File: config.mk
export PLATFORM = asap7
export DESIGN_NAME = exec_issue_arbiter
export DESIGN_NICKNAME = d
export VERILOG_FILES = /design/src/rtl/exec_unit_pkg.sv /design/src/rtl/exec_issue_arbiter.sv
export SDC_FILE = /design/constraint.sdc
export NUM_CORES = 1
export LEC_CHECK = 0
export BUFFER_PORTS_ARGS = -buffer_cell BUFx2_ASAP7_75t_R
export CORE_MARGIN = 1
export CORE_UTILIZATION = 35
export CORNER = WC
export CTS_BUF_LIST = BUFx4_ASAP7_75t_R BUFx8_ASAP7_75t_R
export CTS_CLUSTER_SIZE = 20
export DETAILED_ROUTE_END_ITERATION = 7
export REMOVE_ABC_BUFFERS = 1
export SETUP_SLACK_MARGIN = 10.0
export SYNTH_ARGS = -nofsm -noshare
export SYNTH_HDL_FRONTEND = slang
export SYNTH_SLANG_ARGS = --single-unit
File: constraint.sdc
# times in ps, capacitances in fF
create_clock -name clk -period 500 [get_ports clk]
set_input_delay 25 -clock clk [delete_from_list [all_inputs] [get_ports clk]]
set_output_delay 25 -clock clk [all_outputs]
set_load 3 [all_outputs]
File: src/rtl/exec_unit_pkg.sv
// Shared types for the exec issue path.
//   exec_op_e        : decoded operation selector for the exec unit
//   exec_unit_params : exec_op plus the two operand-select fields, carried
//                      alongside the operands through the issue slot
package exec_unit_pkg;

    typedef enum logic [3:0] {
        EXEC_ADD = 4'd0,
        EXEC_SUB = 4'd1,
        EXEC_AND = 4'd2,
        EXEC_OR  = 4'd3,
        EXEC_XOR = 4'd4,
        EXEC_SLL = 4'd5,
        EXEC_SRL = 4'd6,
        EXEC_SLT = 4'd7
    } exec_op_e;

    typedef struct packed {
        exec_op_e   exec_op;
        logic [1:0] op1_sel;
        logic [1:0] op2_sel;
    } exec_unit_params;

endpackage

File: src/rtl/exec_issue_arbiter.sv
// Two-requester arbiter feeding a single-entry registered issue slot.
//
// Parameters
//   PRIO_MODE    : 0 = round-robin, 1 = fixed priority to requester 0 with a
//                  starvation guard for requester 1
//   STARVE_LIMIT : consecutive lost cycles after which requester 1 wins (1..15)
//
// Ports
//   clk, reset_n              : clock, asynchronous active-low reset
//   req_valid[1:0]            : requester i presents an operation
//   req_ready[1:0]            : requester i is accepted this cycle (combinational)
//   req{0,1}_params/op1/op2   : per-requester payload
//   issue_valid / issue_ready : output slot handshake
//   issue_params/op1/op2      : registered payload of the slot owner
//   issue_src                 : index of the requester that owns the slot
module exec_issue_arbiter
    import exec_unit_pkg::*;
#(
    parameter int PRIO_MODE    = 0,
    parameter int STARVE_LIMIT = 4
) (
    input  logic            clk,
    input  logic            reset_n,
    input  logic [1:0]      req_valid,
    output logic [1:0]      req_ready,
    input  exec_unit_params req0_params,
    input  exec_unit_params req1_params,
    input  logic [31:0]     req0_op1,
    input  logic [31:0]     req0_op2,
    input  logic [31:0]     req1_op1,
    input  logic [31:0]     req1_op2,
    output logic            issue_valid,
    input  logic            issue_ready,
    output exec_unit_params issue_params,
    output logic [31:0]     issue_op1,
    output logic [31:0]     issue_op2,
    output logic            issue_src
);

    localparam logic [3:0] STARVE_MAX = 4'(STARVE_LIMIT);

    logic            issue_valid_q, issue_valid_d;
    logic            issue_src_q, issue_src_d;
    exec_unit_params issue_params_q, issue_params_d;
    logic [31:0]     issue_op1_q, issue_op1_d;
    logic [31:0]     issue_op2_q, issue_op2_d;
    logic            last_grant_q, last_grant_d;
    logic [3:0]      starve_cnt_q, starve_cnt_d;
    // Low for the first edge after reset release so a release that lands on
    // an edge can never produce a grant.
    logic            armed_q, armed_d;

    logic       slot_free;
    logic       sel;
    logic [1:0] grant;

    // Grant selection: only reads handshake bits and arbiter state, never the
    // payload, so req_ready has no path from params or operands.
    always_comb begin
        slot_free = !issue_valid_q || issue_ready;
        sel       = req_valid[1];
        if (&req_valid) begin
            if (PRIO_MODE == 0) begin
                sel = ~last_grant_q;
            end else begin
                sel = (starve_cnt_q == STARVE_MAX);
            end
        end
        grant = 2'b00;
        if (armed_q && slot_free && (|req_valid)) begin
            grant = sel ? 2'b10 : 2'b01;
        end
    end

    assign req_ready = grant;

    always_comb begin
        issue_valid_d  = issue_valid_q;
        issue_src_d    = issue_src_q;
        issue_params_d = issue_params_q;
        issue_op1_d    = issue_op1_q;
        issue_op2_d    = issue_op2_q;
        last_grant_d   = last_grant_q;
        starve_cnt_d   = starve_cnt_q;
        armed_d        = 1'b1;

        if (|grant) begin
            issue_valid_d  = 1'b1;
            issue_src_d    = sel;
            issue_params_d = sel ? req1_params : req0_params;
            issue_op1_d    = sel ? req1_op1 : req0_op1;
            issue_op2_d    = sel ? req1_op2 : req0_op2;
        end else if (issue_valid_q && issue_ready) begin
            // Data fields are left as they were; only the valid flag drops.
            issue_valid_d = 1'b0;
        end

        // Arbiter history only moves when the slot can accept.
        if (slot_free) begin
            if (PRIO_MODE == 0) begin
                if (|grant) begin
                    last_grant_d = sel;
                end
            end else begin
                if (req_valid[1] && grant[0]) begin
                    if (starve_cnt_q != STARVE_MAX) begin
                        starve_cnt_d = starve_cnt_q + 4'd1;
                    end
                end else begin
                    starve_cnt_d = 4'd0;
                end
            end
        end
    end

    always_ff @(posedge clk or negedge reset_n) begin
        if (!reset_n) begin
            issue_valid_q  <= 1'b0;
            issue_src_q    <= 1'b0;
            issue_params_q <= '0;
            issue_op1_q    <= 32'd0;
            issue_op2_q    <= 32'd0;
            last_grant_q   <= 1'b1;     // requester 0 wins the first tie
            starve_cnt_q   <= 4'd0;
            armed_q        <= 1'b0;
        end else begin
            issue_valid_q  <= issue_valid_d;
            issue_src_q    <= issue_src_d;
            issue_params_q <= issue_params_d;
            issue_op1_q    <= issue_op1_d;
            issue_op2_q    <= issue_op2_d;
            last_grant_q   <= last_grant_d;
            starve_cnt_q   <= starve_cnt_d;
            armed_q        <= armed_d;
        end
    end

    assign issue_valid  = issue_valid_q;
    assign issue_src    = issue_src_q;
    assign issue_params = issue_params_q;
    assign issue_op1    = issue_op1_q;
    assign issue_op2    = issue_op2_q;

endmodule
## Word-level counts from Yosys, hierarchy flattened

Index checks and enable logic that the tools add are counted.

- Flip-flop bits (word level): 76
- Bits in latches: 0
- Memory bits (writable): 0
- Memory bits (read-only): 0
- Input port bits: 149
- Output and inout port bits: 76
- Word-level logic and storage cells: 28
- Memories kept: 0

- $add $sub $neg: 0
- Multiply operators: 0
- Div/mod/pow operators: 0
- Magnitude comparators: 0
- Equal/unequal tests: 0
- Shift operators: 0
- Mux-type cells: 8
- Bitwise operators: 1
- Reductions and logical operators: 10

Operator list:

| operator | number |
|---|---|
| $mux W32 | 2 |
| $mux W8 | 1 |
| $mux W2 | 2 |
| $reduce_and A2 Y1 | 2 |
| $reduce_or A2 Y1 | 2 |
| $logic_and A1 B1 Y1 | 3 |
| $mux W1 | 3 |
| $reduce_bool A2 Y1 | 1 |
| $logic_not A1 Y1 | 1 |
| $logic_or A1 B1 Y1 | 1 |
| $not A1 Y1 | 1 |

## Longest topological paths before layout

Gate-level depths: netlist of run 1.

- Depth in word-level cells: 7
- Mapped depth: 6
- Mapped depth without buffers: 4

## Worst setup path before layout of run 1

No wires, ideal clock.

- Path kind: flip-flop to flip-flop
- Start point: register issue_valid_q (netlist: issue_valid)
- End point: register issue_op1_q[23] (netlist: issue_op1[23])
- Library setup time: 34.0 ps
- Data arrival time: 300.5 ps
- Required time: 466.0 ps
- Path slack: 165.5 ps
- Cell stages (with the launch flop): 7
- Path buffers: 2
- Clock period less this slack: 334.5 ps
- Cell sequence: DFFASRHQNx1 > NOR2x1 > OR3x2 > BUFx12f > BUFx12f > NAND2x1 > OA21x2

- Cells in the longest elaborated chain, start to end: 6

RTL lines:

| element | line | text |
|---|---|---|
| start: declaration | exec_issue_arbiter.sv:42 | `logic issue_valid_q, issue_valid_d;` |
| start signal: assignment | exec_issue_arbiter.sv:127 | `issue_valid_q <= issue_valid_d;` |
| $logic_not A1 Y1 | exec_issue_arbiter.sv:60 | `slot_free = !issue_valid_q \|\| issue_ready;` |
| $logic_or A1 B1 Y1 | exec_issue_arbiter.sv:60 |  |
| $logic_and A1 B1 Y1 (2 in series) | exec_issue_arbiter.sv:70 | `if (armed_q && slot_free && (\|req_valid)) begin` |
| $mux W2 | exec_issue_arbiter.sv:70 |  |
| $reduce_or A2 Y1 | exec_issue_arbiter.sv:87 | `if (\|grant) begin` |
| end signal: assignment | exec_issue_arbiter.sv:130 | `issue_op1_q <= issue_op1_d;` |
| end: declaration | exec_issue_arbiter.sv:45 | `logic [31:0] issue_op1_q, issue_op1_d;` |

No other way between the ends.
A chain may end at the register's enable or synchronous reset.

## Worst setup path in the final report of run 1

- Start point: register issue_valid_q (netlist: issue_valid)
- End point: output req_ready[0]

- Cells in the longest elaborated chain, start to end: 5

RTL lines:

| element | line | text |
|---|---|---|
| $logic_not A1 Y1 | exec_issue_arbiter.sv:60 |  |
| $logic_or A1 B1 Y1 | exec_issue_arbiter.sv:60 |  |
| $logic_and A1 B1 Y1 (2 in series) | exec_issue_arbiter.sv:70 |  |
| $mux W2 | exec_issue_arbiter.sv:70 |  |
| end: declaration | exec_issue_arbiter.sv:25 | `output logic [1:0] req_ready,` |

No other way between the ends.

==> key figures, run 1 <==
Outcome
  • Status: finished, final reports clean

Yosys
  • Synth Flop Type: DFFASRHQNx1
  • Seq/Total Area, Yosys: 43.0%
  • Yosys warns: 1
  • Post-Synthesis Cells: 498
  • Avg Cell Area, Syn: ~0.13 um2
  • Synth area leaders: DFFASRHQNx1, OA211x2, OA21x2
  • Asr flop ratio synth: between 90% and 100%
  • #FFs+latches synth: 76
  • Synthesized area: 67.0 um2
  • Yosys top cell by area: DFFASRHQNx1
  • Area share of the largest cell type after synthesis: 43.0%
  • Cell variety after synth: 19

Global routing
  • GR Util All Layers: 8.48%
  • Global route overflow: 0
  • Global-route wire length before repair: 2750 um
  • Vias in the first global route: between 5,000 and 6,000
  • Largest net degree at the start of global routing: 74

Detailed routing
  • WL final: 1760 um
  • Via count: 5,938
  • Wire length per cell: about 1.8 um
  • First-pass iteration count of the detailed router: 4
  • Post-route ant nets: 0
  • Via/cell ratio: a little over 6
  • DRC: 0
  • Initial DRC count: 159

Floorplan
  • Starting Density: 36.1%
  • Die Ht: around 16 um
  • Std cell rows: 50
  • Die X-Extent: 15.8 um
  • Core ar.: 186 um2
  • IO Count: 225
  • Area of the die: 251 um2

Timing
  • Clk_skew: 5.49 ps
  • Max transition margin: 38.2%
  • Fmax: approximately 2200 MHz
  • Setup ws final: around 41 ps
  • Fin. max-slew vios: 0
  • RSZ-0062 raised after global routing: false
  • Final Hold Viols: 0
  • Period utilisation layout: between 90% and 100%
  • Slew @ Worst Pin: 198 ps
  • Final setup vio count: 0
  • Min Clock Period, post-route: 459 ps

Worst setup path
  • Critical Path RT: between 400 and 500 ps
  • Crit Path Max Fanout: 37
  • Critical Path AT: approximately 430 ps
  • Crit-path cells: NOR2x1 -> OR3x2 -> BUFx12f -> INVx1 -> AND2x2 -> BUFx2
  • Max incr delay on CP: around 96 ps
  • Setup Crit Path Kind: flop to output port
  • CP delay by family, top: simple AND/OR/NAND/NOR gates
  • Worst path bufs/invs: 3
  • Cell count along the critical path: 6
  • CP Capture Type: output port
  • Worst path slowest cell: DFFASRHQNx1
  • Worst setup SP type: flop
  • FF-to-FF path depth: 7

CTS
  • TritonCTS clock tree: done
  • H-tree depth: 3
  • Reg clk slew, reported paths: 34 ps
  • Worst skew pair latency: just over 90 ps
  • Clk sinks: 76
  • CTS max path bufs: 2
  • Clock Tree Root: BUFx4
  • CTS buffer count: 9

Power and ir drop
  • Power per standard cell area: about 5000 nW/um2
  • Max IR drop VDD: approximately 1.6 mV
  • Leak: around 900 nW
  • Pwr Total: 0.000470 W

Placed design
  • Routability Congestion: 0.555
  • # port buffers: approximately 220
  • Setup slack after placement: 97.5 ps
  • Post-DP HPWL: 1320 um
  • Area post-placement: 85.9 um2
  • Placed cell count: between 800 and 900

Job
  • Max-Cap Viols: 0

Final layout
  • Area delta synth->final: 39.7%
  • Final Net Count: 1,011
  • Fill cells: roughly 1,000
  • Finished Cell Area: 93.6 um2
  • Diodes inserted: 0
  • Non-filler cells, final: slightly below 1,000
  • Share of layout cells above drive strength 1: 56.4%

Worst hold path
  • Hold Path Depth: 4
  • Worst Hold Class: primary input to flop
-- through the flow --
stage / setup TNS, ps / hold slack (ps) / util [%]
3_3_place_gp: 0 / 44.4 / 46.2
6_report: 0 / 14.8 / 50.4
3_5_place_dp: 0 / 46.3 / 46.2
4_1_cts: 0 / 13.0 / 50.3
5_1_grt: 0 / 8.90 / 50.4
2_1_floorplan: -23264 / -17.8 / -
-- layout by cell type, fill, tap and decap left out, drive strengths merged --
cell type and n:
AND2 1, AO21 72, BUF 335, DFFASRHQN 76, INV 81, NAND2 72, NOR2 2, OA21 72
OA211 72, OAI21 3, OAI22 1, OR2 1, OR3 1, TIEHI 77
-- repair_timing --
item	CTS	global route
setup buffers	1	1
hold buffers	80	0
pin swaps	0	1
endpoints found under the hold margin	116	0
setup endpoints to repair	2	2
-- area by class of cell --
| cell class | count | area [um2] | share of cell area (%) |
|---|---|---|---|
| Clock buffer | 11 | 1.27 | 1.36 |
| Clock inverter | 4 | 0.292 | 0.312 |
| Inverter | 77 | 3.40 | 3.63 |
| Multi-Input combinational cell | 297 | 29.3 | 31.3 |
| Sequential cell | 76 | 28.8 | 30.8 |
| Tap cell | 100 | 2.92 | 3.12 |
| Tie cell | 77 | 3.37 | 3.60 |
| Timing Repair Buffer | 324 | 24.3 | 25.9 |
-- metal layers --
metal / wire (um) / part of all wire (%) / track usage, %
M4: 195 / 11 / 3.66
M5: 121 / 6.9 / 3.62
M3: 782 / 44 / 15.7
M6: 0 / 0 / 0
M7: 0 / 0 / 0
M2: 664 / 38 / 18.8
-- synthesized netlist by cell type, types with 2 or more instances --
library cell / n
INVx1: 75
NAND2x1: 72
AO21x1: 72
DFFASRHQNx1: 76
BUFx3: 5
BUFx2: 28
OAI21x1: 3
OA211x2: 72
OA21x2: 72
BUFx6f: 5
INVx2: 2
NOR2x1: 2
BUFx12f: 8
-- cells by family after synthesis --
family,synth area share [%]
simple gates,10.1
compound gates,33.6
flops,43.0
other cells,0.0653
buf+inv,13.2
-- worst register-to-register path: cells and delay by family, from the launching register on --
kind | cells | stage delay [ps]
AO/OA/AOI/OAI | 1 | 34
buffers and inverters | 3 | 136
flip-flops | 1 | 96
AND/OR/NAND/NOR | 3 | 126
-- power breakdown --
| group | leakage, nW | switching (W) | total, W | internal (W) |
|---|---|---|---|---|
| clock network | 25.7 | 0.0000473 | 0.0000857 | 0.0000384 |
| registers | 200 | 0.0000202 | 0.000184 | 0.000163 |
| logic | 671 | 0.0000980 | 0.000200 | 0.000102 |
-- final timing paths --
check | slack, ps | startpoint | end
max | 41 | issue_valid | req_ready[0]
min | 15 | req_valid[1] | issue_valid
min in group asynchronous | 20 | reset_n | last_grant_q
min reg2reg | 86 | issue_src | issue_src
max reg2reg | 81 | issue_valid | issue_op2[30]
max in group asynchronous | 413 | reset_n | issue_src
-- flip-flops by register name (all words and copies together) (netlist names) --
signal        cells
last_grant_q      1
issue_op1        32
issue_valid       1
armed_q           1
issue_params      8
issue_op2        32
issue_src         1
No activity file was read; power rests on OpenSTA's default activity.
==> run 2: changes to the inputs <==
Settings changed: REMOVE_ABC_BUFFERS 1 to default.
==> run 2 against run 1 <==
Die area stayed put. Critical path depth fell by 1. First-iteration DRC count is 23% higher. Critical endpoint is now req_ready[1]. Power down 0.44%. Combinational power is essentially flat. Clock power is 1% lower. Maximum frequency is 2.2% lower. Wire length increased by 1.1%. Register-to-register slack about the same. Flip-flop and latch count is the same. Largest cell class unchanged. Sequential power is essentially flat.
==> key figures, run 2 (synthesis results as in run 1) <==
Power and ir drop
  • Sw Pwr: 0.000166 W (+0.37%)
  • Int Power: 0.000301 W (-0.88%)
  • Sequential power share: 39.2% (about the same)
  • Sw Share: 35.5% (+0.29 points)
  • Max IR drop VDD: 1.26 mV (-23%)
  • Combinational share of power: 42.7% (about the same)
  • Leak: 891 nW (-0.62%)
  • Clk network pwr share: 18.1% (about the same)
  • Power per standard cell area: 5010 nW/um2 (-0.13%)

Floorplan
  • Die Ht: 15.8 um (unchanged)
  • Std cell rows: 50 (unchanged)
  • Area of the die: 251 um2 (unchanged)
  • Die X-Extent: 15.8 um (unchanged)
  • Starting Density: 36.1% (unchanged)
  • IO Count: 225 (unchanged)
  • Core ar.: 186 um2 (unchanged)

Timing
  • Max transition margin: 18.8% (-19 points)
  • Period utilisation layout: 93.9% (+2.1 points)
  • Final Hold Viols: 0 (unchanged)
  • Slew @ Worst Pin: 260 ps (+61.9 ps)
  • Clk_skew: 5.34 ps (-0.151 ps)
  • Min Clock Period, post-route: 470 ps (+10.4 ps)
  • Fmax: 2130 MHz (-2.2%)
  • Fin. max-slew vios: 0 (unchanged)
  • Setup TNS: 0 ps (unchanged)
  • RSZ-0062 raised after global routing: false
  • Final setup vio count: 0 (unchanged)

Global routing
  • GR Util All Layers: 8.67% (+0.19 points)
  • Largest net degree at the start of global routing: 74 (unchanged)
  • Vias in the first global route: 5,850 (-1.6%)
  • Global route overflow: 0 (unchanged)
  • Global-route wire length before repair: 2790 um (+1.4%)

Worst setup path
  • Crit Path Max Fanout: 12 (-68%)
  • CP Capture Type: output port
  • Max incr delay on CP: 106 ps (+10 ps)
  • Critical Path AT: 445 ps (+10 ps)
  • Setup Crit Path Kind: flop to output port
  • Worst path bufs/invs: 2 (-1)
  • Worst setup SP type: flop
  • Crit-path cells: NOR2x1 -> OR3x4 -> OR2x2 -> INVx2 -> BUFx2
  • Worst path slowest cell: DFFASRHQNx1
  • CP delay by family, top: simple AND/OR/NAND/NOR gates
  • Critical Path RT: 475 ps (about the same)

Worst hold path
  • Worst Hold Class: primary input to async pin

Detailed routing
  • First-pass iteration count of the detailed router: 2 (-2)
  • Wire length per cell: 1.85 um (+1.3%)
  • WL final: 1780 um (+1.1%)
  • Initial DRC count: 196 (+23%)
  • Post-route ant nets: 0 (unchanged)
  • Via count: 5,982 (+0.74%)
  • DRC: 0 (unchanged)
  • Via/cell ratio: 6.21 (+0.95%)

Placed design
  • Post-DP HPWL: 1280 um (-3.0%)
  • Placed cell count: 865 (-0.46%)
  • Routability Congestion: 0.544 (-2.0%)
  • # port buffers: 224 (unchanged)

Final layout
  • Area delta synth->final: 39.2%
  • Commonest non-fill, non-tap cell in the layout: BUFx2
  • Non-filler cells, final: 964 (-0.21%)
  • Diodes inserted: 0 (unchanged)
  • Final Net Count: 1,008 (-0.30%)
  • Commonest cells after routing, fill and taps aside: BUFx2, TIEHIx1, DFFASRHQNx1, INVx1
  • Share of layout cells above drive strength 1: 56.4% (about the same)

CTS
  • Worst skew pair latency: 91 ps (about the same)
  • CTS buffer count: 9 (unchanged)
  • TritonCTS clock tree: done
  • Clk sinks: 76 (unchanged)
  • H-tree depth: 3 (unchanged)
  • Clock Tree Root: BUFx4
  • Reg clk slew, reported paths: 35 ps (about the same)
  • Setup repair bufs after CTS: 0 (-1)
  • CTS max path bufs: 2 (unchanged)

Job
  • Max-Cap Viols: 0 (unchanged)

Outcome
  • Status: finished, final reports clean
## run 2: path summary, 6_finish.rpt
check / slack [ps] / endpoint / cells after the start / start
worst max-delay path: 30 / req_ready[1] / 5 / issue_valid
worst min-delay path: 15 / last_grant_q / 5 / reset_n
worst max register to register: 81 / issue_op2[17] / 4 / last_grant_q
worst min register to register: 84 / issue_src / 1 / issue_src
max in group asynchronous: 418 / issue_op2[12] / 5 / reset_n
min in group clk: 16 / issue_op2[29] / 4 / req0_op2[29]
## run 2: worst register-to-register path, stage delays in order (launching register included)
cell and delay [ps]:
DFFASRHQNx1 96, BUFx3 117, OA211x2 114, AO21x1 29, OA21x2 34
## run 2: layout make-up
cell class | instances | area, um2
Fill cell | 1042 | 92.6
Multi-Input combinational cell | 298 | 29.4
Sequential cell | 76 | 28.8
Timing Repair Buffer | 320 | 23.9
Inverter | 77 | 3.41
Tie cell | 77 | 3.37
Tap cell | 100 | 2.92
Clock buffer | 12 | 1.22
Clock inverter | 4 | 0.306
## run 2: timing repair
action / 4_1_cts / 5_1_grt
gates cloned: 1 / 0
setup endpoints to repair: 1 / 1
pin swaps: 1 / 0
endpoints found under the hold margin: 112 / 0
hold buffers: 82 / 0
## run 2: per-layer routing
| metal | GRT usage [%] | routed length [um] | share of wire [%] |
|---|---|---|---|
| M5 | 4.36 | 143 | 8.0 |
| M2 | 18.0 | 635 | 36 |
| M7 | 0 | 0 | 0 |
| M6 | 0 | 0 | 0 |
| M4 | 3.16 | 165 | 9.3 |
| M3 | 17.0 | 838 | 47 |
## run 2: power groups by stage
stage / clock network [W] / registers [W] / logic (W)
after floorplan: 0 / 0.000184 / 0.000141
after global placement: 0 / 0.000187 / 0.000190
after detailed placement: 0 / 0.000187 / 0.000191
after CTS: 0.0000867 / 0.000184 / 0.000201
after global routing: 0.0000906 / 0.000186 / 0.000210
final: 0.0000845 / 0.000184 / 0.000200
## run 2: through the flow
stage               area (um2)  hold WS [ps]  setup WS, ps  util, %  total power (W)
floorplan                 70.3         -17.8           166        -         0.000325
finish                    93.3          15.4          30.4     50.2         0.000468
detailed placement        85.6          44.2          85.0     46.0         0.000378
CTS                       93.3          10.4          18.3     50.2         0.000472
global placement          85.6          44.3          91.4     46.0         0.000377
global route              93.3          9.43          13.2     50.2         0.000487
